Note: the PDK is modified. The flow below ran on ASAP7 with modified .lib files, in which the cells' delays, pin capacitances and power were randomly rescaled. The results are therefore not those of the original ASAP7. The other PDK files (.lef, .gds, wire RC) are unchanged.

### src/rtl/cpu_step_ctl_pkg.sv
// Shared types and default widths for the 6502 clock-enable / debug-run controller.
package cpu_step_ctl_pkg;

  localparam int DIV_W_DEF  = 17;
  localparam int ADDR_W_DEF = 16;
  localparam int CNT_W_DEF  = 24;

  typedef enum logic [1:0] {
    ST_HALT     = 2'd0,
    ST_RUN      = 2'd1,
    ST_STEP_CYC = 2'd2,
    ST_STEP_INS = 2'd3
  } state_e;

endpackage

### src/rtl/cpu_step_ctl_if.sv
// Control/observe bundle between the debug host and cpu_step_ctl; slave is the controller.
interface cpu_step_ctl_if
  import cpu_step_ctl_pkg::*;
#(
  parameter int DIV_W  = DIV_W_DEF,
  parameter int ADDR_W = ADDR_W_DEF,
  parameter int CNT_W  = CNT_W_DEF
);

  logic [DIV_W-1:0]  divisor;
  logic              run_req;
  logic              halt_req;
  logic              step_req;
  logic              step_mode;
  logic              sync;
  logic [ADDR_W-1:0] addr;
  logic              bp_en;
  logic [ADDR_W-1:0] bp_addr;
  logic              cpu_ce;
  logic              halted;
  logic              bp_hit;
  logic [CNT_W-1:0]  cycle_count;

  modport master (
    output divisor, run_req, halt_req, step_req, step_mode, sync, addr, bp_en, bp_addr,
    input  cpu_ce, halted, bp_hit, cycle_count
  );

  modport slave (
    input  divisor, run_req, halt_req, step_req, step_mode, sync, addr, bp_en, bp_addr,
    output cpu_ce, halted, bp_hit, cycle_count
  );

endinterface

### src/rtl/cpu_step_ctl_clk_en_div.sv
// Runtime divider: tick when the count reaches the divisor, then restart from zero.
// clr holds the count at zero and masks tick.
module clk_en_div #(
  parameter int DIV_W = 17
) (
  input  logic             clk,
  input  logic             rst_n,
  input  logic             clr,
  input  logic [DIV_W-1:0] divisor,
  output logic             tick
);

  logic [DIV_W-1:0] div_cnt_q;
  logic [DIV_W-1:0] div_cnt_d;

  // ">=" lets a lowered divisor take effect on the very next clk
  always_comb begin
    tick      = !clr && (div_cnt_q >= divisor);
    div_cnt_d = div_cnt_q + DIV_W'(1);
    if (clr || tick) begin
      div_cnt_d = '0;
    end
  end

  always_ff @(posedge clk) begin
    if (!rst_n) begin
      div_cnt_q <= '0;
    end else begin
      div_cnt_q <= div_cnt_d;
    end
  end

endmodule

### src/rtl/cpu_step_ctl.sv
// Clock-enable and debug-run controller for the 6502 core: divider-paced cpu_ce with
// HALT / RUN / cycle-step / instruction-step modes and a single address breakpoint.
module cpu_step_ctl
  import cpu_step_ctl_pkg::*;
#(
  parameter int DIV_W  = DIV_W_DEF,
  parameter int ADDR_W = ADDR_W_DEF,
  parameter int CNT_W  = CNT_W_DEF
) (
  input  logic           clk,
  input  logic           rst_n,
  cpu_step_ctl_if.slave  bus
);

  state_e           state_q, state_d;
  logic             cpu_ce_q, cpu_ce_d;
  logic             halted_q, halted_d;
  logic             bp_hit_q, bp_hit_d;
  logic [CNT_W-1:0] cycle_count_q, cycle_count_d;
  logic             tick;
  logic             div_clr;
  logic             bp_match;
  logic             stop;

  assign div_clr = (state_q == ST_HALT);

  clk_en_div #(.DIV_W(DIV_W)) u_div (
    .clk     (clk),
    .rst_n   (rst_n),
    .clr     (div_clr),
    .divisor (bus.divisor),
    .tick    (tick)
  );

  assign bp_match = bus.bp_en && bus.sync && (bus.addr == bus.bp_addr);

  // stop suppresses the cpu_ce a same-clk tick would otherwise issue
  always_comb begin
    state_d  = state_q;
    bp_hit_d = bp_hit_q;
    stop     = 1'b0;
    if (bus.halt_req) begin
      state_d = ST_HALT;
      stop    = 1'b1;
    end else if ((state_q == ST_RUN) && cpu_ce_q && bp_match) begin
      state_d  = ST_HALT;
      bp_hit_d = 1'b1;
      stop     = 1'b1;
    end else if (bus.run_req) begin
      state_d  = ST_RUN;
      bp_hit_d = 1'b0;
    end else begin
      case (state_q)
        ST_HALT: begin
          if (bus.step_req) begin
            state_d = bus.step_mode ? ST_STEP_INS : ST_STEP_CYC;
          end
        end
        ST_STEP_CYC: begin
          if (tick) begin
            state_d = ST_HALT;
          end
        end
        ST_STEP_INS: begin
          // cpu_ce_q is never high on entry from HALT, so this is always after a pulse
          if (cpu_ce_q && bus.sync) begin
            state_d = ST_HALT;
            stop    = 1'b1;
          end
        end
        default: begin
        end
      endcase
    end
    cpu_ce_d      = tick && !stop;
    halted_d      = (state_d == ST_HALT);
    cycle_count_d = cycle_count_q + CNT_W'(cpu_ce_d);
  end

  always_ff @(posedge clk) begin
    if (!rst_n) begin
      state_q       <= ST_HALT;
      cpu_ce_q      <= 1'b0;
      halted_q      <= 1'b1;
      bp_hit_q      <= 1'b0;
      cycle_count_q <= '0;
    end else begin
      state_q       <= state_d;
      cpu_ce_q      <= cpu_ce_d;
      halted_q      <= halted_d;
      bp_hit_q      <= bp_hit_d;
      cycle_count_q <= cycle_count_d;
    end
  end

  assign bus.cpu_ce      = cpu_ce_q;
  assign bus.halted      = halted_q;
  assign bus.bp_hit      = bp_hit_q;
  assign bus.cycle_count = cycle_count_q;

endmodule

### src/flat_wrapper.sv
// flat-port wrapper written by rule: the top's interface ports become plain ports
module cpu_step_ctl_flat import cpu_step_ctl_pkg::*;
#(
  parameter int DIV_W  = DIV_W_DEF,
  parameter int ADDR_W = ADDR_W_DEF,
  parameter int CNT_W  = CNT_W_DEF
)
  (clk, rst_n, bus_divisor, bus_run_req, bus_halt_req, bus_step_req, bus_step_mode, bus_sync, bus_addr, bus_bp_en, bus_bp_addr, bus_cpu_ce, bus_halted, bus_bp_hit, bus_cycle_count);
  cpu_step_ctl_if #(.DIV_W(DIV_W), .ADDR_W(ADDR_W), .CNT_W(CNT_W)) bus_i ();
  input  logic clk;
  input  logic rst_n;
  input wire logic [$bits(bus_i.divisor)-1:0] bus_divisor;
  input wire logic [$bits(bus_i.run_req)-1:0] bus_run_req;
  input wire logic [$bits(bus_i.halt_req)-1:0] bus_halt_req;
  input wire logic [$bits(bus_i.step_req)-1:0] bus_step_req;
  input wire logic [$bits(bus_i.step_mode)-1:0] bus_step_mode;
  input wire logic [$bits(bus_i.sync)-1:0] bus_sync;
  input wire logic [$bits(bus_i.addr)-1:0] bus_addr;
  input wire logic [$bits(bus_i.bp_en)-1:0] bus_bp_en;
  input wire logic [$bits(bus_i.bp_addr)-1:0] bus_bp_addr;
  output wire logic [$bits(bus_i.cpu_ce)-1:0] bus_cpu_ce;
  output wire logic [$bits(bus_i.halted)-1:0] bus_halted;
  output wire logic [$bits(bus_i.bp_hit)-1:0] bus_bp_hit;
  output wire logic [$bits(bus_i.cycle_count)-1:0] bus_cycle_count;
  assign bus_i.divisor = bus_divisor;
  assign bus_i.run_req = bus_run_req;
  assign bus_i.halt_req = bus_halt_req;
  assign bus_i.step_req = bus_step_req;
  assign bus_i.step_mode = bus_step_mode;
  assign bus_i.sync = bus_sync;
  assign bus_i.addr = bus_addr;
  assign bus_i.bp_en = bus_bp_en;
  assign bus_i.bp_addr = bus_bp_addr;
  assign bus_cpu_ce = bus_i.cpu_ce;
  assign bus_halted = bus_i.halted;
  assign bus_bp_hit = bus_i.bp_hit;
  assign bus_cycle_count = bus_i.cycle_count;
  cpu_step_ctl #(.DIV_W(DIV_W), .ADDR_W(ADDR_W), .CNT_W(CNT_W)) u_core (.clk(clk), .rst_n(rst_n), .bus(bus_i));
endmodule
### config.mk
export PLATFORM = asap7
export DESIGN_NAME = cpu_step_ctl_flat
export DESIGN_NICKNAME = d
export VERILOG_FILES = /design/src/rtl/cpu_step_ctl_pkg.sv /design/src/rtl/cpu_step_ctl_if.sv /design/src/rtl/cpu_step_ctl_clk_en_div.sv /design/src/rtl/cpu_step_ctl.sv /design/src/flat_wrapper.sv
export SDC_FILE = /design/constraint.sdc
export NUM_CORES = 1
export LEC_CHECK = 0
export ABC_AREA = 1
export BUFFER_PORTS_ARGS = -buffer_cell BUFx2_ASAP7_75t_R
export CORE_MARGIN = 1.2
export CORE_UTILIZATION = 55
export CORNER = WC
export DETAILED_ROUTE_END_ITERATION = 12
export HOLD_SLACK_MARGIN = 10.0
export PLACE_DENSITY = 0.82
export SLEW_MARGIN = 10
export SYNTH_ARGS = -nofsm -noshare
export SYNTH_HDL_FRONTEND = slang
export SYNTH_HIERARCHICAL = 1
export SYNTH_MINIMUM_KEEP_SIZE = 0
export SYNTH_SLANG_ARGS = --single-unit
export WC_NLDM_LIB_FILES = /design/modified/asap7sc7p5t_AO_RVT_SS_nldm_211120.lib /design/modified/asap7sc7p5t_INVBUF_RVT_SS_nldm_220122.lib /design/modified/asap7sc7p5t_OA_RVT_SS_nldm_211120.lib /design/modified/asap7sc7p5t_SIMPLE_RVT_SS_nldm_211120.lib /design/modified/asap7sc7p5t_SEQ_RVT_SS_nldm_220123.lib
### constraint.sdc
# times in ps, capacitances in fF
create_clock -name clk -period 865 [get_ports clk]
set_input_delay 0 -clock clk [delete_from_list [all_inputs] [get_ports clk]]
set_output_delay 0 -clock clk [all_outputs]
set_load 5 [all_outputs]
### asap7_excerpts/config.mk
# Some lines of asap7/config.mk
# The design's config.mk overrides what is set with ?=.
export DONT_USE_CELLS          = *x1p*_ASAP7* *xp*_ASAP7*
export DONT_USE_CELLS          += SDF* ICG*
export IO_PLACER_H             ?= M4
export IO_PLACER_V             ?= M5
export PLACE_DENSITY ?= 0.60
export MIN_ROUTING_LAYER       ?= M2
export MIN_CLK_ROUTING_LAYER   ?= M4
export MAX_ROUTING_LAYER       ?= M7
### asap7_excerpts/tech.lef
# Some lines of asap7/lef/asap7_tech_1x_201209.lef
LAYER M1
  TYPE ROUTING ;
  DIRECTION VERTICAL ;
  PITCH 0.036 ;
  WIDTH 0.018 ;
END M1
LAYER M2
  TYPE ROUTING ;
  DIRECTION HORIZONTAL ;
  WIDTH 0.018 ;
  PITCH 0.045 0.036 ;
END M2
LAYER M3
  TYPE ROUTING ;
  DIRECTION VERTICAL ;
  PITCH 0.036 ;
  WIDTH 0.018 ;
END M3
LAYER M4
  TYPE ROUTING ;
  DIRECTION HORIZONTAL ;
  PITCH 0.048 ;
  WIDTH 0.024 ;
END M4
LAYER M5
  TYPE ROUTING ;
  DIRECTION VERTICAL ;
  PITCH 0.048 ;
  WIDTH 0.024 ;
END M5
LAYER M6
  TYPE ROUTING ;
  DIRECTION HORIZONTAL ;
  PITCH 0.064 ;
  WIDTH 0.032 ;
END M6
LAYER M7
  TYPE ROUTING ;
  DIRECTION VERTICAL ;
  PITCH 0.064 ;
  WIDTH 0.032 ;
  TYPE ROUTING ;
  DIRECTION VERTICAL ;
END M7
# Some lines of asap7/lef/asap7sc7p5t_28_R_1x_220121a.lef
SITE asap7sc7p5t
  CLASS CORE ;
  SIZE 0.054 BY 0.270 ;
END asap7sc7p5t
### asap7_excerpts/setRC.tcl
# Some lines of asap7/setRC.tcl
# kohm/um and fF/um, for estimates until the routed wires are extracted.
set_layer_rc -layer M2 -resistance 4.62311E-02 -capacitance 1.84542E-01
set_layer_rc -layer M3 -resistance 3.63251E-02 -capacitance 1.53955E-01
set_layer_rc -layer M4 -resistance 2.03083E-02 -capacitance 1.89434E-01
set_layer_rc -layer M5 -resistance 1.93005E-02 -capacitance 1.71593E-01
set_layer_rc -layer M6 -resistance 1.18619E-02 -capacitance 1.76146E-01
set_layer_rc -layer M7 -resistance 1.25311E-02 -capacitance 1.47030E-01
set_wire_rc -signal -resistance 3.23151E-02 -capacitance 1.73323E-01
set_wire_rc -clock -resistance 5.13971E-02 -capacitance 1.44549E-01
### asap7_excerpts/modified/cells.lib
/* Modified .lib (not the original ASAP7 values) */
/* An excerpt, not the whole library; the values are the modified ones that the flow read. Cells:
   for some kinds of gate, the type with the most instances after synthesis (run 1). It also covers
   part of the worst setup path after layout (run 1). Delay tables are given for some arcs of that
   path, cut to the rows and columns near its slews and loads. Where several tables fit an arc's
   edges, the slowest sets its delay; tables that set no delay on this path are left out. The other
   tables are samples, cut to their first index points. Units and nominal conditions, the same in
   each file, are given once. Everything else is left out. */
/* /design/modified/asap7sc7p5t_AO_RVT_SS_nldm_211120.lib (modified) */
library (asap7sc7p5t_AO_RVT_SS_nldm_211120) {
  delay_model : table_lookup;
  capacitive_load_unit (1,ff);
  leakage_power_unit : "1pW";
  time_unit : "1ps";
  voltage_unit : "1V";
  nom_voltage : 0.63;
  lu_table_template (delay_template_7x7_x1) {
    variable_1 : input_net_transition;
    variable_2 : total_output_net_capacitance;
  }
  cell (AOI21x1_ASAP7_75t_R) {
    area : 0.11664;
    leakage_power () {
      value : 976.736;
    }
    pin (Y) {
      direction : output;
      function : "(!A1 * !B) + (!A2 * !B)";
      timing () {
        related_pin : "B";
        timing_sense : negative_unate;
        timing_type : combinational;
        when : "(A1 * !A2)";
        cell_rise (delay_template_7x7_x1) {
          index_1 ("10, 20, 40");
          index_2 ("1.44, 2.88, 5.76");
          values ( \
            "17.6283, 25.4402, 40.595", \
            "20.0778, 27.8103, 43.0737", \
            "25.1964, 33.0225, 48.3931" \
          );
        }
      }
    }
    pin (A1) {
      direction : input;
      capacitance : 0.895621;
    }
    pin (A2) {
      direction : input;
      capacitance : 0.770256;
    }
    pin (B) {
      direction : input;
      capacitance : 0.927724;
    }
  }
}
/* /design/modified/asap7sc7p5t_INVBUF_RVT_SS_nldm_220122.lib (modified) */
library (asap7sc7p5t_INVBUF_RVT_SS_nldm_211120) {
  lu_table_template (delay_template_7x7_x1) {
    variable_1 : input_net_transition;
    variable_2 : total_output_net_capacitance;
  }
  cell (BUFx2_ASAP7_75t_R) {
    area : 0.0729;
    leakage_power () {
      value : 2168.78;
    }
    pin (Y) {
      direction : output;
      function : "A";
      timing () {
        related_pin : "A";
        timing_sense : positive_unate;
        timing_type : combinational;
        cell_rise (delay_template_7x7_x1) {
          index_1 ("5, 10, 20");
          index_2 ("1.44, 2.88");
          values ( \
            "23.1867, 28.2196", \
            "24.989, 30.0443", \
            "28.4021, 33.4119" \
          );
        }
      }
    }
    pin (A) {
      direction : input;
      capacitance : 0.41533;
    }
  }
  cell (INVx1_ASAP7_75t_R) {
    area : 0.04374;
    leakage_power () {
      value : 700.086;
    }
    pin (Y) {
      direction : output;
      function : "!A";
      timing () {
        related_pin : "A";
        timing_sense : negative_unate;
        timing_type : combinational;
        cell_rise (delay_template_7x7_x1) {
          index_1 ("20, 40, 80");
          index_2 ("0.72, 1.44, 2.88");
          values ( \
            "9.5823, 12.6181, 18.4688", \
            "12.7057, 16.9005, 23.2507", \
            "16.8398, 22.6809, 31.4521" \
          );
        }
      }
    }
    pin (A) {
      direction : input;
      capacitance : 0.607704;
    }
  }
}
/* /design/modified/asap7sc7p5t_OA_RVT_SS_nldm_211120.lib (modified) */
library (asap7sc7p5t_OA_RVT_SS_nldm_211120) {
  lu_table_template (delay_template_7x7_x1) {
    variable_1 : input_net_transition;
    variable_2 : total_output_net_capacitance;
  }
  cell (OAI21x1_ASAP7_75t_R) {
    area : 0.11664;
    leakage_power () {
      value : 1183.71;
    }
    pin (Y) {
      direction : output;
      function : "(!A1 * !A2) + (!B)";
      timing () {
        related_pin : "B";
        timing_sense : negative_unate;
        timing_type : combinational;
        when : "(!A1 * A2)";
        cell_fall (delay_template_7x7_x1) {
          index_1 ("10, 20, 40");
          index_2 ("0.72, 1.44, 2.88, 5.76");
          values ( \
            "10.2352, 12.8488, 17.9249, 27.9439", \
            "12.8636, 15.5011, 20.5414, 30.5533", \
            "16.7799, 20.2215, 26.0052, 36.086" \
          );
        }
      }
    }
    pin (A1) {
      direction : input;
      capacitance : 0.925416;
    }
    pin (A2) {
      direction : input;
      capacitance : 0.78693;
    }
    pin (B) {
      direction : input;
      capacitance : 1.0508;
    }
  }
}
/* /design/modified/asap7sc7p5t_SIMPLE_RVT_SS_nldm_211120.lib (modified) */
library (asap7sc7p5t_SIMPLE_RVT_SS_nldm_211120) {
  lu_table_template (delay_template_7x7_x1) {
    variable_1 : input_net_transition;
    variable_2 : total_output_net_capacitance;
  }
  power_lut_template (power_template_7x7_x1) {
    variable_1 : input_transition_time;
    variable_2 : total_output_net_capacitance;
  }
  cell (AND2x2_ASAP7_75t_R) {
    area : 0.08748;
    leakage_power () {
      value : 2145.54;
    }
    pin (Y) {
      direction : output;
      function : "(A * B)";
      timing () {
        related_pin : "A";
        timing_sense : positive_unate;
        timing_type : combinational;
        cell_rise (delay_template_7x7_x1) {
          index_1 ("5, 10");
          index_2 ("1.44, 2.88");
          values ( \
            "25.7818, 30.9513", \
            "27.081, 32.2479" \
          );
        }
      }
    }
    pin (A) {
      direction : input;
      capacitance : 0.407221;
    }
    pin (B) {
      direction : input;
      capacitance : 0.446253;
    }
  }
  cell (MAJx2_ASAP7_75t_R) {
    area : 0.13122;
    leakage_power () {
      value : 2502.3;
    }
    pin (Y) {
      direction : output;
      function : "(A * B) + (A * C) + (B * C)";
      timing () {
        related_pin : "A";
        timing_sense : positive_unate;
        timing_type : combinational;
        cell_rise (delay_template_7x7_x1) {
          index_1 ("5, 10");
          index_2 ("1.44, 2.88, 5.76");
          values ( \
            "23.7825, 28.1996, 35.8488", \
            "24.9265, 29.3314, 36.9899" \
          );
        }
      }
    }
    pin (A) {
      direction : input;
      capacitance : 0.516968;
    }
    pin (B) {
      direction : input;
      capacitance : 0.972994;
    }
    pin (C) {
      direction : input;
      capacitance : 0.820838;
    }
  }
  cell (NAND2x1_ASAP7_75t_R) {
    area : 0.08748;
    leakage_power () {
      value : 652.736;
    }
    pin (Y) {
      direction : output;
      function : "(!A) + (!B)";
    }
    pin (A) {
      direction : input;
      capacitance : 0.887903;
    }
    pin (B) {
      direction : input;
      capacitance : 0.887466;
    }
  }
  cell (NAND2x2_ASAP7_75t_R) {
    area : 0.1458;
    pin (Y) {
      direction : output;
      function : "(!A) + (!B)";
      timing () {
        related_pin : "B";
        timing_sense : negative_unate;
        timing_type : combinational;
        cell_fall (delay_template_7x7_x1) {
          index_1 ("10, 20, 40");
          index_2 ("1.44, 2.88, 5.76");
          values ( \
            "10.1611, 13.2228, 19.1748", \
            "12.8772, 16.2738, 22.2283", \
            "16.546, 21.2613, 28.5915" \
          );
        }
      }
    }
    pin (A) {
      direction : input;
      capacitance : 1.71957;
    }
    pin (B) {
      direction : input;
      capacitance : 1.83451;
    }
  }
  cell (NOR2x1_ASAP7_75t_R) {
    area : 0.08748;
    leakage_power () {
      value : 1460.73;
    }
    pin (Y) {
      direction : output;
      function : "(!A * !B)";
      timing () {
        related_pin : "A";
        timing_sense : negative_unate;
        timing_type : combinational;
        cell_fall (delay_template_7x7_x1) {
          index_1 ("5, 10, 20");
          index_2 ("0.72, 1.44, 2.88");
          values ( \
            "9.26972, 12.034, 17.558", \
            "10.5666, 13.414, 18.9163", \
            "13.4025, 16.2609, 21.7552" \
          );
        }
      }
      internal_power () {
        related_pin : "B";
        rise_power (power_template_7x7_x1) {
          index_1 ("5, 10");
          index_2 ("0.72, 1.44");
          values ( \
            "0.286501, 0.29067", \
            "0.278819, 0.283821" \
          );
        }
      }
    }
    pin (A) {
      direction : input;
      capacitance : 0.676948;
    }
    pin (B) {
      direction : input;
      capacitance : 0.688071;
    }
  }
  cell (OR3x1_ASAP7_75t_R) {
    area : 0.08748;
    leakage_power () {
      value : 1285.86;
    }
    pin (Y) {
      direction : output;
      function : "(A) + (B) + (C)";
    }
    pin (A) {
      direction : input;
      capacitance : 0.543687;
    }
    pin (B) {
      direction : input;
      capacitance : 0.505794;
    }
    pin (C) {
      direction : input;
      capacitance : 0.50631;
    }
  }
  cell (OR4x1_ASAP7_75t_R) {
    area : 0.10206;
    pin (Y) {
      direction : output;
      function : "(A) + (B) + (C) + (D)";
      timing () {
        related_pin : "A";
        timing_sense : positive_unate;
        timing_type : combinational;
        cell_fall (delay_template_7x7_x1) {
          index_1 ("20, 40, 80");
          index_2 ("2.88, 5.76, 11.52");
          values ( \
            "43.3314, 53.8829, 72.4947", \
            "46.3802, 56.9155, 75.549", \
            "52.894, 63.4561, 82.1268" \
          );
        }
      }
    }
    pin (A) {
      direction : input;
      capacitance : 0.548448;
    }
    pin (B) {
      direction : input;
      capacitance : 0.504781;
    }
    pin (C) {
      direction : input;
      capacitance : 0.500794;
    }
    pin (D) {
      direction : input;
      capacitance : 0.519697;
    }
  }
  cell (XOR2x2_ASAP7_75t_R) {
    area : 0.16038;
    leakage_power () {
      value : 2666.14;
    }
    pin (Y) {
      direction : output;
      function : "(A * !B) + (!A * B)";
      timing () {
        related_pin : "A";
        timing_sense : negative_unate;
        timing_type : combinational;
        when : "B";
        cell_fall (delay_template_7x7_x1) {
          index_1 ("20, 40");
          index_2 ("1.44, 2.88, 5.76");
          values ( \
            "24.3236, 26.8514, 31.1951", \
            "27.3735, 29.9083, 34.267" \
          );
        }
      }
      internal_power () {
        related_pin : "B";
        when : "!A";
        rise_power (power_template_7x7_x1) {
          index_1 ("5, 10, 20");
          index_2 ("1.44, 2.88");
          values ( \
            "0.245763, 0.25328", \
            "0.244254, 0.251468", \
            "0.242215, 0.249142" \
          );
        }
      }
    }
    pin (A) {
      direction : input;
      capacitance : 0.677804;
    }
    pin (B) {
      direction : input;
      capacitance : 0.720925;
    }
  }
}
/* /design/modified/asap7sc7p5t_SEQ_RVT_SS_nldm_220123.lib (modified) */
library (asap7sc7p5t_SEQ_RVT_SS_nldm_220123) {
  lu_table_template (delay_template_7x7) {
    variable_1 : input_net_transition;
    variable_2 : total_output_net_capacitance;
  }
  power_lut_template (passive_power_template_7x1) {
    variable_1 : input_transition_time;
  }
  cell (DFFHQNx1_ASAP7_75t_R) {
    area : 0.2916;
    leakage_power () {
      value : 3305.65;
    }
    pin (QN) {
      direction : output;
      function : "IQN";
      timing () {
        related_pin : "CLK";
        timing_sense : non_unate;
        timing_type : rising_edge;
        cell_fall (delay_template_7x7) {
          index_1 ("40, 80");
          index_2 ("1.44, 2.88, 5.76, 11.52");
          values ( \
            "61.7595, 70.7878, 83.9364, 105.461", \
            "69.0945, 78.119, 91.2663, 112.798" \
          );
        }
      }
    }
    pin (CLK) {
      direction : input;
      capacitance : 0.464504;
      internal_power () {
        when : "(!D * !QN)";
        fall_power (passive_power_template_7x1) {
          index_1 ("5, 10, 20");
          values ( \
            "0.47838, 0.476151, 0.471808" \
          );
        }
      }
    }
    pin (D) {
      direction : input;
      capacitance : 0.545715;
    }
    ff (IQN,IQNN) {
      clocked_on : "CLK";
      next_state : "!D";
    }
  }
}
The following results are with the modified .lib, not the original.
* Yosys cells after proc, flatten, opt, wreduce, memory -nomap -nowiden
Cells that the tools add are included.
Word-level totals: register bits 46, input bits 57, output and inout bits 27, logic and storage cells 45
Operators by class: bitwise operators 2, $add $sub $neg 2, equal/unequal tests 4, magnitude comparators 1, mux-type cells 15, reductions and logical operators 15
Operators with widths (count):
- $add 24x1->24 | 1
- $add 17x1->17 const B | 1
- $ge 17x17->1 | 1
- $eq 16x16->1 | 1
- $mux 2 | 6
- $mux 1 | 8
- $logic_and 1x1->1 | 7
- $pmux 2 s3 | 1
- $eq 2x2->1 const B | 2
- $logic_not 2->1 | 2
- $eq 2x1->1 const B | 1
- $logic_not 1->1 | 2
- $not 1->1 | 2
- $reduce_and 2->1 | 1
- $reduce_bool 2->1 | 1
- $reduce_or 2->1 | 1
- $logic_or 1x1->1 | 1

* Logic depth before layout (Yosys ltp)
Gate-level depths: netlist (run 1).
word-level depth 9, depth in mapped cells 15, mapped depth without buffers 14

* By module
The synthesis (run 1) kept the hierarchy.
Modules (own cells, without submodules):
- cpu_step_ctl | area each 28.868 um^2, sequential area each 8.456 um^2, instances 1, cells an instance 256
- clk_en_div | area each 20.849 um^2, sequential area each 4.957 um^2, instances 1, cells an instance 163

* Least setup slack after synthesis (run 1)
OpenSTA, ideal clock, no wires.
path type flip-flop to flip-flop, start reg u_core.u_div.div_cnt_q[14], end reg u_core.cycle_count_q[12] (netlist: u_core/bus.cycle_count[12]), arrival time 363.7 ps, buffers on the path 2, setup time 20.5 ps, data required time 844.5 ps, cell stages (with the launch flop) 15, period minus slack after synthesis 384.2 ps, slack 480.8 ps, cells stage by stage DFFHQNx1 > BUFx6f > XNOR2x1 > OR3x1 > NOR2x2 > NAND2x2 > AOI21x1 > OA21x2 > OAI21x1 > NOR2x1 > OAI21x1 > OR4x1 > BUFx6f > OA21x2 > NOR3x1
On the way: longest elaborated chain between the ends 4
Ends and longest elaborated chain:
- from (decl) | line cpu_step_ctl_clk_en_div.sv:13 | logic [DIV_W-1:0] div_cnt_q;
- from (signal assigned) | line cpu_step_ctl_clk_en_div.sv:29 | div_cnt_q <= div_cnt_d;
- $ge 17x17->1 | line cpu_step_ctl_clk_en_div.sv:18 | tick = !clr && (div_cnt_q >= divisor);
- $logic_and 1x1->1 | line cpu_step_ctl_clk_en_div.sv:18
- via u_core.tick | line cpu_step_ctl.sv:20 | logic tick;
- $logic_and 1x1->1 | line cpu_step_ctl.sv:75 | cpu_ce_d = tick && !stop;
- $add 24x1->24 | line cpu_step_ctl.sv:77 | cycle_count_d = cycle_count_q + CNT_W'(cpu_ce_d);
- to (signal assigned) | line cpu_step_ctl.sv:92 | cycle_count_q <= cycle_count_d;
- to (decl) | line cpu_step_ctl.sv:19 | logic [CNT_W-1:0] cycle_count_q, cycle_count_d;
The timed path passes the listed nets, and every way through them passes these cells. A chain may end at the register's enable or synchronous reset.

* Worst setup path after layout (run 1)
start reg u_core.u_div.div_cnt_q[13], end reg u_core.cycle_count_q[13] (netlist: u_core/bus.cycle_count[13])
The elaborated chain is that of the path after synthesis.

* Use of the excerpt's cells after synthesis (run 1)
Instances and area:
- INVx1 | count 89, total area 3.893 um^2
- NOR2x1 | count 66, total area 5.774 um^2
- DFFHQNx1 | count 46, total area 13.414 um^2
- XOR2x2 | count 26, total area 4.170 um^2
- NAND2x1 | count 24, total area 2.100 um^2
- OR3x1 | count 22, total area 1.925 um^2
- OAI21x1 | count 16, total area 1.866 um^2
- AOI21x1 | count 13, total area 1.516 um^2
- OR4x1 | count 8, total area 0.816 um^2
- BUFx2 | count 6, total area 0.437 um^2
- AND2x2 | count 5, total area 0.437 um^2
- MAJx2 | count 3, total area 0.394 um^2
- NAND2x2 | count 2, total area 0.292 um^2
- other types (21) | count 93, total area 12.685 um^2
- total | count 419, total area 49.718 um^2

* Cell delays on the worst setup path of the routed design (run 1)
With extracted wires. A load is pins plus wire; the timer also models wire resistance, so a delay can differ from the table's value at that load.
Start of the path: path type flip-flop to flip-flop, clock arrival at the launching flip-flop 78.4 ps
Arcs:
- DFFHQNx1 | pins CLK->QN, edge in and out rise->fall, wire delay to the input 0.0 ps, slew at the input 65.9 ps, fanout 5, load 3.42 fF, arc delay 77.9 ps
- INVx1 | pins A->Y, edge in and out fall->rise, wire delay to the input 0.2 ps, slew at the input 42.2 ps, fanout 2, load 1.23 fF, arc delay 15.9 ps
- NOR2x1 | pins A->Y, edge in and out rise->fall, wire delay to the input 0.1 ps, slew at the input 18.5 ps, fanout 1, load 0.59 fF, arc delay 12.5 ps
- OR3x1 | pins C->Y, edge in and out fall->fall, wire delay to the input 0.0 ps, slew at the input 11.6 ps, fanout 1, load 1.41 fF, arc delay 31.4 ps
- NOR2x2 | pins B->Y, edge in and out fall->rise, wire delay to the input 0.1 ps, slew at the input 16.3 ps, fanout 2, load 2.78 fF, arc delay 15.4 ps
- NAND2x2 | pins B->Y, edge in and out rise->fall, wire delay to the input 0.3 ps, slew at the input 21.6 ps, fanout 2, load 1.90 fF, arc delay 14.3 ps
- AOI21x1 | pins B->Y, edge in and out fall->rise, wire delay to the input 0.1 ps, slew at the input 15.2 ps, fanout 2, load 1.59 fF, arc delay 19.7 ps
- OA21x2 | pins A1->Y, edge in and out rise->rise, wire delay to the input 0.1 ps, slew at the input 27.9 ps, fanout 2, load 2.10 fF, arc delay 31.8 ps
- OAI21x1 | pins B->Y, edge in and out rise->fall, wire delay to the input 0.4 ps, slew at the input 19.0 ps, fanout 1, load 0.76 fF, arc delay 12.7 ps
- NOR2x1 | pins B->Y, edge in and out fall->rise, wire delay to the input 0.1 ps, slew at the input 13.1 ps, fanout 2, load 1.96 fF, arc delay 17.2 ps
- OAI21x1 | pins B->Y, edge in and out rise->fall, wire delay to the input 0.3 ps, slew at the input 27.1 ps, fanout 6, load 3.93 fF, arc delay 25.9 ps
- OR4x1 | pins A->Y, edge in and out fall->fall, wire delay to the input 0.5 ps, slew at the input 36.8 ps, fanout 11, load 9.14 fF, arc delay 66.6 ps
- NOR2x1 | pins B->Y, edge in and out fall->rise, wire delay to the input 1.1 ps, slew at the input 70.1 ps, fanout 2, load 1.63 fF, arc delay 26.0 ps
- XOR2x2 | pins A->Y, edge in and out rise->fall, wire delay to the input 0.1 ps, slew at the input 34.1 ps, fanout 1, load 0.82 fF, arc delay 25.4 ps
- NOR2x1 | pins B->Y, edge in and out fall->rise, wire delay to the input 0.1 ps, slew at the input 8.9 ps, fanout 1, load 0.61 fF, arc delay 9.6 ps
At the end point: arrival time 484.1 ps, data required time 926.9 ps, slack 442.8 ps

The following results are with the modified .lib, not the original.
==> reports/summary.md, run 1 <==
The remaining number of nets flagged by the antenna check after routing came out at 0. The tool flagged a number of max-cap violations equal to 0. For this run, the number of Yosys warnings is 34. The detail-routed via count per cell works out to 5.84. On the final layout, the worst hold slack is 18.6 ps. Setup repair after global routing left no endpoint under its margin. The average instance in the mapped netlist occupies 0.119 um2. The initial cell density of the core was 0.573. STA classifies the critical path endpoint as a flop.

Data on the critical path arrives at its endpoint at 484 ps. The clock drives 46 sinks. The worst hold path belongs to the class primary input to flop. The worst path in the final design needs a cycle of 422 ps, including I/O delays and setup. The gate count after technology mapping was 419. Synthesis instantiated 34 different standard cells from the library. The number of slew-limit violations in the final report is 0, and the fraction of final layout cells with drive strength greater than 1 is 0.344.

The most common cell type on the critical path is NOR2x1. Maximum fanout encountered on the critical timing path: 11. By area the synthesized netlist is led by DFFHQNx1 27%, NOR2x1 12%, XOR2x2 8.4%, INVx1 7.8%, NOR3x1 7.7%. Once placement finished, the instance area stood at 56.5 um2.

After synthesis, the largest family of logic cells by area is simple AND/OR/NAND/NOR gates. The tree is rooted in a BUFx2. The tools report the register cell area after layout as 13.4 um2. The synthesized-area fraction occupied by ao, oa, aoi and oai cells came out at 0.116.

The adder-cell share of the synthesized area was 0.00792. The longest clock path from root to sink contains 2 buffers. The proportion of netlist area held by the largest area contributor is 0.270, and the critical path buffer and inverter count is 1. The routed wire length came out at 864 um. The run gives 3402 as the overall via count from detail_route.

Post-CTS repair changed the size of 0 cells. Power spread over the standard cell area amounts to 1880 nW/um2. Grouping stages by cell kind, the critical path spends the most delay in simple AND/OR/NAND/NOR gates.

In the final routing, the length of wire on M2 measures 312 um. The largest total area in the synthesized netlist belongs to DFFHQNx1. The multi-input combinational cells in the finished layout cover a total of 30.9 um2.

The number of global-route vias before repair is 3603, and the number of inserted filler cells in the final layout is 512. The first global-routing pass estimated 1450 um of wire. The sequential fraction of the synthesis area was 0.270; the simple-gate portion of the synthesized area was 0.368.

The worst ir drop on vdd was 1.12 mV; the number of buffers inserted during clock tree synthesis was 5. The final hold violation count is 0, and the area growth from synthesis to layout is 17.8%. The worst clock skew is 10.2 ps. Counting every net in the synthesized netlist gives 476. The transition time at the pin with the least slew margin was 152 ps. Setup violations remaining at the end of the flow were counted as 0. CTS built an H-tree with a depth of 2. The finished cells cover 58.6 um2. From bottom edge to top edge, the die measures 11.9 um. The row count is 34. The M4 routed wirelength was 61 um; the aggregate negative setup slack was 0 ps.

The part of the cycle the worst path needs is 0.488. The relative max-transition margin is 0.524, and the total overflow reported by the global router is 0. Pin placement for this block handled 84 I/O pins. Number of detailed-routing iterations run before antenna repair: 2.

The category of the most critical setup path is flop to flop. The tools report the pin count of the biggest net entering global routing as 19. TritonCTS built the clock tree. Derived from the worst setup path, the maximum achievable clock frequency is 2370 MHz.

Clock-pin slew was measured on the worst setup and hold paths at 66 ps. For the final antenna diode count, the log shows 0. The run gives 664 nW as the leakage power total. After floorplanning, the core was sized to cover 86.8 um2.

Walking the worst path, the cells encountered are INVx1 > NOR2x1 > OR3x1 > NOR2x2 > NAND2x2 > AOI21x1 > OA21x2 > OAI21x1 > NOR2x1 > OAI21x1 > OR4x1 > NOR2x1 > XOR2x2 > NOR2x1. The chip width is 11.9 um. The run gives 0.0772 as the total global routing track utilization.

Delay contributed by the slowest stage of the critical path: 78 ps. Counting flops and latches in the post-synthesis netlist gives 46. The run finished with clean final reports.

The area of the mapped netlist came out at 49.7 um2. The later-pin clock latency in the skew report came out at 79 ps. The completed layout was analyzed and its total power is 110 uW. Slowest stage cell on the critical path: DFFHQNx1. Once detailed placement completed, the half-perimeter wirelength came to 725 um. At the end of the flow, the number of nets in the layout was 571. Port buffering added 83 buffers. The first-iteration detailed-routing DRC count was 8; the required time reported for the critical path endpoint was 927 ps. Total die area: 142 um2. The worst setup path is launched from a flop. The tools report the wire length on M3 as 426 um. The run gives 0 as the post-route DRC violation count. The xor and xnor fraction of the mapped netlist area was 0.130.

The congestion estimate from routability-driven global placement came to 0.514. Dividing the detail-routed wire length by the instance count gives 1.48 um.
[cells by family (layout without fill, tap and decap cells)]
group	count (synthesis)	count (layout)
flops	46	46
xor+xnor	40	40
buf+inv	104	200
fa+ha+maj	3	3
compound gates	49	49
simple gates	177	177
[cell usage in the layout (no fill, tap or decap), drive strengths merged]
cell type,n
AND2,5
AND3,5
AND4,3
AO21,6
AOI21,13
AOI211,2
AOI22,2
BUF,106
DFFHQN,46
INV,94
MAJ,3
NAND2,26
NAND3,1
NOR2,77
NOR3,24
OA21,5
OA211,1
OAI21,16
OAI22,4
OR2,4
OR3,22
OR4,8
OR5,2
XNOR2,10
XOR2,30
[what timing repair did]
item,4_1_cts,5_1_grt
hold buffers,16,0
endpoints found under the hold margin,15,0
setup buffers,0,0
[layer usage]
metal  vias up  track usage  share of wire
M7           -            0              0
M6           0            0              0
M5           2       0.0291          0.073
M4          55       0.0253          0.071
M3         137        0.170           0.49
M2        1734        0.149           0.36
M1        1474            -              -
[final cells by class]
class / count / area share
inverters: 93 / 0.0709
flip-flops and latches: 46 / 0.229
well taps: 68 / 0.0339
clock inverters: 1 / 0.00174
clock buffers: 7 / 0.0132
repair buffers: 99 / 0.123
multi-input cells: 269 / 0.528
[tightest hold or removal path, stage by stage]
cell,delay [ps]
BUFx2,24
NOR2x1,11
AOI21x1,10
OAI21x1,7
AOI21x1,8
OAI21x1,9
NOR3x1,15
INVx3,21
NOR2x2,14
[power by group]
group	switching, mW	internal (mW)
sequential	0.000256	0.0525
clock	0.0164	0.0219
combinational	0.00654	0.0118
total	0.0232	0.0862
[Yosys cell counts, drive strengths merged]
| master | number |
|---|---|
| INV | 93 |
| NOR2 | 77 |
| DFFHQN | 46 |
| XOR2 | 30 |
| NAND2 | 26 |
| NOR3 | 24 |
| OR3 | 22 |
| OAI21 | 16 |
| AOI21 | 13 |
| BUF | 11 |
| XNOR2 | 10 |
| OR4 | 8 |
| AO21 | 6 |
| AND2 | 5 |
| AND3 | 5 |
| OA21 | 5 |
| OAI22 | 4 |
| OR2 | 4 |
| AND4 | 3 |
| MAJ | 3 |
| AOI211 | 2 |
| AOI22 | 2 |
| OR5 | 2 |
| NAND3 | 1 |
| OA211 | 1 |
[path summary, 6_finish.rpt]
path,start,endpoint,slack [ps],cells after the start
worst max-delay path,u_core/u_div/div_cnt_q[13],u_core/bus.cycle_count[13],443,14
worst min-delay path,bus_divisor[16],u_core/u_div/div_cnt_q[1],19,9
worst max register to register,u_core/u_div/div_cnt_q[13],u_core/bus.cycle_count[13],443,14
worst min register to register,u_core/bus.cycle_count[6],u_core/bus.cycle_count[6],56,1
[flip-flops by register name (all words and copies together) (netlist names)]
| register | count |
|---|---|
| u_core/bus.cycle_count | 24 |
| u_core/bus.cpu_ce | 1 |
| u_core/state_q | 2 |
| u_core/bus.bp_hit | 1 |
| u_core/u_div/div_cnt_q | 17 |
| u_core/bus.halted | 1 |
[stage by stage]
| stage | std cells | setup slack (ps) | utilization |
|---|---|---|---|
| after floorplan | 419 | 481 | - |
| after global placement | 559 | 461 | 0.652 |
| after detailed placement | 559 | 455 | 0.652 |
| after CTS | 583 | 446 | 0.675 |
| after global routing | 583 | 425 | 0.675 |
| final | 583 | 443 | 0.675 |
Note: power is estimated with default switching activity, not from simulation.
==> run 2, diff against run 1 <==
- CORE_UTILIZATION: 55 -> 51
- PLACE_DENSITY: 0.82 -> 0.8
- clock period: 865 -> 360 ps (I/O delays scaled with it)
The following results are with the modified .lib, not the original.
==> run 2 against run 1 <==
The run now ends with setup timing unresolved; die area rose by 6.2%; sequential power rose by 140%; clock power rose by 85%; worst setup slack got worse by 470 ps; largest cell class unchanged; sequential cell count did not move; wire length rose by 5.0%; first-iteration DRC count rose to 2.9 times the previous value; worst hold slack got worse by 5.2 ps; combinational power rose by 140%; critical endpoint is now u_core/bus.cycle_count[18]; count of clock-buffer cells in the layout fell by 1; register-to-register slack got worse by 470 ps.
==> reports/summary.md, run 2 (synthesis results as in run 1) <==
The tools report the final cell count without fillers as 623 (+6.9%). The total overflow reported by the global router came out at 0 (unchanged). The power density over the cells works out to 3910 nW/um2 (+110%). The die outline height was 12.3 um (+3.1%); the delay contributed by the slowest stage of the critical path was 77 ps (about the same). The tools report the number of ports placed on the die boundary as 84 (unchanged). Final hold violation count: 0 (unchanged). The transition time at the pin with the least slew margin is 153 ps (+1.10 ps). The minimum clock period is 385 ps (-37.6 ps). The detail-routed via count per cell came out at 5.80 (-0.59%). The area growth from synthesis to layout was 24.6%; the wire length per cell after detailed routing was 1.46 um (-1.8%).

The cell count of the worst reg-to-reg path is 13 (-1). For the total of endpoints with negative setup slack in the final report, the log shows 24 (+24). The run finished, with violations left. The aggregate negative setup slack is -401 ps (-401 ps). For the detailed-placement wirelength estimate, the log shows 730 um (+0.62%). The clock-pin slew on the worst setup and hold paths is 67 ps (about the same). The number of buffers inserted by port buffering was 83 (unchanged); the part of the power in the clock network was 0.293 (-0.056). The type of element capturing the critical path is a flop.

The total global routing track utilization is 0.0766 (-0.000575). For the M2 global-route usage, the log shows 0.157 (+0.00872). The final antenna diode count came out at 0 (unchanged). For the number of cells in the design after placement, the log shows 592 (+5.9%). The tools report the later-pin clock latency in the skew report as 79 ps (about the same). The root buffer cell is BUFx2.

The number of flip-flops under the largest register name was 24 (unchanged); the cell count along the critical path was 13 (-1). The hold path depth is 5 (-4), and the switching part of the total is 0.236 (+0.0245). Pin count of the biggest net entering global routing: 19 (unchanged).

The number of slew-limit violations in the final report is 0 (unchanged). The kind of cell with the highest combined delay along the critical path is simple AND/OR/NAND/NOR gates. The launching element type of the critical path was a flop.

For the minimum setup slack among reg-to-reg paths, the log shows -25 ps (-467 ps). The checks that failed: setup timing. The run gives -35.8 ps (-491 ps) as the pre-CTS setup slack. The tools report the switching power summed over all nets as 57.1 uW (+150%). The maximum fanout encountered on the critical timing path is 6 (-5).

The combinational group share of total power was 0.185 (+0.014). Critical register-to-register path startpoint: u_core/u_div/div_cnt_q[14]. In the layout the commonest cells are 98 x BUFx2, 89 x INVx1, 64 x NOR2x1, 46 x DFFHQNx1, 40 x BUFx3.

The tools report the final weighted congestion in routability-driven placement as 0.538 (+4.7%). The internal power consumption was 185 uW (+110%). The area of the core region was 95.5 um2 (+10%). The type of the tightest min-delay check was primary input to flop. For the leakage power total, the log shows 776 nW (+17%). The critical path buffer and inverter count came out at 0 (-1). The arrival time of the worst setup path is 448 ps (-36 ps). The number of detailed-routing iterations run before antenna repair was 4 (+2); the chip width was 12.3 um (+3.1%).

TritonCTS built the clock tree. The required time reported for the critical path endpoint is 424 ps (-503 ps). The number of global-route vias before repair is 3780 (+4.9%). Start point of the worst min-delay path: rst_n.

The number of buffers inserted during clock tree synthesis was 5 (unchanged). The logs give 907 um (+5.0%) for the routed wire length and 0 (unchanged) for the remaining number of nets flagged by the antenna check after routing. Row count: 36 (+5.9%). After global routing, the most crowded layer is M3. The M4 layer usage reported by global route was 0.0294 (+0.00407). The part of the cycle the worst path needs is 1.07 (+0.580), and the post-route DRC violation count is 0 (unchanged). The wire length of the first global-routing pass came out at 1560 um (+7.7%). The maximum clock insertion buffer count came out at 2 (unchanged). The overall power of the completed layout was 242 uW (+120%); the first-iteration detailed-routing DRC count was 23 (+15). The run gives 8.22 ps (-1.95 ps) as the worst clock skew. The slowest stage cell on the critical path was DFFHQNx1. The run gives 607 (+6.3%) as the net total in the final layout.

The maximum clock frequency is 2600 MHz (+9.8%), and the M4 routed wirelength is 82 um (+34%). The number of sinks driven by the clock tree is 46 (unchanged). The fraction of final layout cells with drive strength greater than 1 was 0.394 (+0.0501).

Number of H-tree branching levels: 2 (unchanged). The tools report the total die area as 151 um2 (+6.2%). Leaving out fill and tap cells, the most frequent cell in the layout is BUFx2.

The fraction of power consumed by sequential logic is 0.522 (+0.042). The logs give -24.6 ps (-467 ps) for the minimum setup slack in the final design and 1.78 mV (+59%) for the worst ir drop on vdd. Setup repair after global routing could not meet its margin everywhere. The logs give 441 um (+3.5%) for the wire length on M3 and 0.161 (-0.00861) for the global-route track usage on M3. The category of the most critical setup path is flop to flop. The overall via count from detail_route is 3614 (+6.2%).

The start point of the critical path is u_core/u_div/div_cnt_q[14]. Traced cell by cell, the critical path runs through XNOR2x1 > OR3x1 > NOR2x2 > NAND2x2 > AOI21x1 > OA21x2 > OAI21x1 > NOR2x1 > OAI21x1 > OR4x1 > NOR3x1 > XOR2x2 > NOR2x1. The logs give 337 um (+8.0%) for the M2 wire length and 0.520 (-0.0527) for the initial cell density of the core. Relative max-transition margin: 0.521 (-0.00345). For the number of max-cap violations, the log shows 0 (unchanged).
run 2: worst paths after layout:
path,endpoint
max,u_core/bus.cycle_count[18]
min,u_core/bus.cycle_count[6]
max reg2reg,u_core/bus.cycle_count[18]
min reg2reg,u_core/bus.cycle_count[6]
run 2: worst register-to-register path: cells and delay by family, from the launching register on:
kind / cells / stage delay, ps
AND/OR/NAND/NOR: 7 / 160
flip-flops: 1 / 77
XOR/XNOR: 2 / 45
AO/OA/AOI/OAI: 4 / 87
run 2: what timing repair did:
item                       4_1_cts  5_1_grt
cloned                           1        0
hold endpoints to repair        22        0
setup buffers                    9        3
hold buffers                    10        0
pin swaps                        9        5
gates resized for setup          6        1
setup endpoints to repair       22       24
run 2: final cells by class:
type / instances / area (um2)
fill: 523 / 33.6
clock inverter: 2 / 0.160
tap: 72 / 2.10
sequential: 46 / 13.4
inverter: 93 / 4.16
multi-input combinational: 270 / 31.2
timing repair buffer: 134 / 10.4
clock buffer: 6 / 0.481
run 2: stage by stage:
stage | utilization | cell area (um2) | hold WS [ps]
after CTS | 0.646 | 61.7 | 10.5
after detailed placement | 0.620 | 59.2 | 42.2
after global placement | 0.620 | 59.2 | 42.1
final | 0.649 | 62.0 | 13.5
after floorplan | - | 49.8 | 22.0
after global routing | 0.649 | 62.0 | 10.3
run 2: power by group through the flow:
stage	Combinational (mW)	Clock [mW]	Sequential, mW
5_1_grt	0.0468	0.0750	0.127
2_1_floorplan	0.0263	0	0.132
6_report	0.0449	0.0710	0.127
3_5_place_dp	0.0425	0	0.132
3_3_place_gp	0.0420	0	0.132
4_1_cts	0.0451	0.0718	0.127
run 2: per-layer routing:
metal  vias to the layer above  part of all wire
M1                        1549                 -
M2                        1852              0.37
M3                         167              0.49
M4                          46             0.090
M5                           0             0.051
M6                           0                 0
M7                           -                 0
==> run 3, diff against run 2 <==
- CAP_MARGIN: default -> 20
- RECOVER_POWER: default -> 25
The following results are with the modified .lib, not the original.
==> run 3 against run 2 <==
The run still ends with setup timing unresolved; cell area hardly changed; critical path type unchanged; maximum frequency stayed put; total power is the same; clock skew stayed put; sequential power barely moved.
==> reports/summary.md, run 3 (synthesis results as in run 1) <==
The flow ran to the end, but the final reports show violations. The checks that failed: setup timing. Net total in the final layout: 607 (unchanged). The run gives 775 nW (-0.12%) as the leakage power total.

The number of flip-flops under the largest register name was 24 (unchanged); the area of the core region was 95.5 um2 (unchanged). The run gives 3780 (unchanged) as the number of global-route vias before repair. The tools report the overall via count from detail_route as 3614 (unchanged). The number of buffers inserted by port buffering works out to 83 (unchanged). The minimum setup slack in the final design was -24.6 ps (unchanged); the final antenna diode count was 0 (unchanged). The logs give 59.2 um2 (unchanged) for the total cell area at the placement stage and 5 (unchanged) for the number of buffers inserted during clock tree synthesis. The tools report the arrival time of the worst setup path as 448 ps (about the same). The first-iteration detailed-routing DRC count came out at 23 (unchanged). Setup repair after global routing could not meet its margin everywhere. The number of cells in the design after placement is 592 (unchanged), and the later-pin clock latency in the skew report is 79 ps (about the same). The total of endpoints with negative setup slack in the final report is 24 (unchanged). The category of the most critical setup path was flop to flop. The wire length per cell after detailed routing was 1.46 um (unchanged); the relative max-transition margin was 0.521 (unchanged). The transition time at the pin with the least slew margin was 153 ps (unchanged).

The detail-routed via count per cell was 5.80 (unchanged); the M4 routed wirelength was 82 um (unchanged). The row count was 36 (unchanged); the worst hold margin was 13.5 ps (unchanged). The M2 wire length is 337 um (unchanged), and the power density over the cells is 3910 nW/um2 (about the same). The chip width came out at 12.3 um (unchanged). The type of element capturing the critical path was a flop.

The required time reported for the critical path endpoint came out at 424 ps (about the same). In this run the worst hold path is classified as primary input to flop. The commonest non-fill, non-tap cell in the layout is BUFx2. The total overflow reported by the global router was 0 (unchanged); the wire length of the first global-routing pass was 1560 um (unchanged).

Worst ir drop on vdd: 1.78 mV (unchanged). The number of sinks driven by the clock tree came out at 46 (unchanged). The tools report the launching element type of the critical path as a flop. The fraction of final layout cells with drive strength greater than 1 came out at 0.392 (-0.00181). The number of ports placed on the die boundary was 84 (unchanged); the routed wire length was 907 um (unchanged). The total die area is 151 um2 (unchanged), and the detailed-placement wirelength estimate is 730 um (unchanged).

The final hold violation count is 0 (unchanged). The final instance area was 62.0 um2 (about the same). The wire length on M3 came out at 441 um (unchanged). The tools report the number of detailed-routing iterations run before antenna repair as 4 (unchanged). The tools report the number of max-cap violations as 0 (unchanged). TritonCTS built the clock tree.

The maximum clock frequency is 2600 MHz (unchanged). The number of H-tree branching levels was 2 (unchanged). The clock-pin slew on the worst setup and hold paths came out at 67 ps (about the same).

The final cell count without fillers is 623 (unchanged). The pin count of the biggest net entering global routing is 19 (unchanged), and the minimum clock period is 385 ps (unchanged). For the post-route DRC violation count, the log shows 0 (unchanged). The maximum fanout encountered on the critical timing path came out at 6 (unchanged). For the initial cell density of the core, the log shows 0.520 (unchanged). The run gives 0.0766 (unchanged) as the total global routing track utilization.

The pre-CTS setup slack is -35.8 ps (unchanged). The part of the cycle the worst path needs was 1.07 (unchanged); the worst clock skew was 8.22 ps (unchanged). The remaining number of nets flagged by the antenna check after routing was 0 (unchanged). Clock tree synthesis selected as its root buffer the cell BUFx2.

The final weighted congestion in routability-driven placement was 0.538 (unchanged). For the number of slew-limit violations in the final report, the log shows 0 (unchanged). The run gives 2 (unchanged) as the maximum clock insertion buffer count. The area growth from synthesis to layout came out at 24.6% (about the same). In the layout the commonest cells are 98 x BUFx2, 90 x INVx1, 64 x NOR2x1, 46 x DFFHQNx1, 40 x BUFx3.

The die outline height came out at 12.3 um (unchanged).
==> run 3: final cells by class <==
| class | count | area [um2] |
|---|---|---|
| Sequential cell | 46 | 13.4 |
| Clock buffer | 6 | 0.481 |
| Clock inverter | 2 | 0.160 |
| Tap cell | 72 | 2.10 |
| Timing Repair Buffer | 134 | 10.4 |
| Fill cell | 524 | 33.6 |
| Multi-Input combinational cell | 270 | 31.2 |
| Inverter | 93 | 4.14 |
==> run 3: path summary, 6_finish.rpt <==
check	startpoint	to	slack [ps]	cells after the start
setup / recovery	u_core/u_div/div_cnt_q[14]	u_core/bus.cycle_count[18]	-25	13
hold / removal	rst_n	u_core/bus.cycle_count[6]	13	5
setup reg to reg	u_core/u_div/div_cnt_q[14]	u_core/bus.cycle_count[18]	-25	13
hold reg to reg	u_core/bus.cycle_count[6]	u_core/bus.cycle_count[6]	54	1
==> run 3: report_power, final <==
| group | internal [mW] | switching (mW) | total, mW |
|---|---|---|---|
| Combinational | 0.0281 | 0.0162 | 0.0449 |
| Clock | 0.0304 | 0.0406 | 0.0710 |
| Sequential | 0.126 | 0.000324 | 0.127 |
==> run 3: critical path, stage by stage (launching register included) <==
cell,delay [ps]
DFFHQNx1,77
XNOR2x1,21
OR3x1,30
NOR2x2,16
NAND2x2,15
AOI21x1,17
OA21x2,31
OAI21x1,13
NOR2x1,17
OAI21x1,25
OR4x1,55
NOR3x1,17
XOR2x2,24
NOR2x1,10
==> run 3: per-stage QoR <==
step | setup TNS (ps) | util | total power [mW]
2_1_floorplan | -253 | - | 0.158
3_3_place_gp | -313 | 0.620 | 0.174
3_5_place_dp | -442 | 0.620 | 0.174
4_1_cts | -392 | 0.646 | 0.243
5_1_grt | -860 | 0.649 | 0.248
6_report | -401 | 0.649 | 0.242
==> run 3: what timing repair did <==
item / 4_1_cts / 5_1_grt
setup buffers: 9 / 3
hold buffers: 10 / 0
gates resized for setup: 6 / 1
setup endpoints to repair: 22 / 24
hold endpoints to repair: 22 / 0
cloned: 1 / 0
pin swaps: 9 / 5
==> run 3: layer usage <==
metal	GRT usage	share of wire
M2	0.157	0.37
M5	0.0240	0.051
M7	0	0
M4	0.0294	0.090
M6	0	0
M3	0.161	0.49
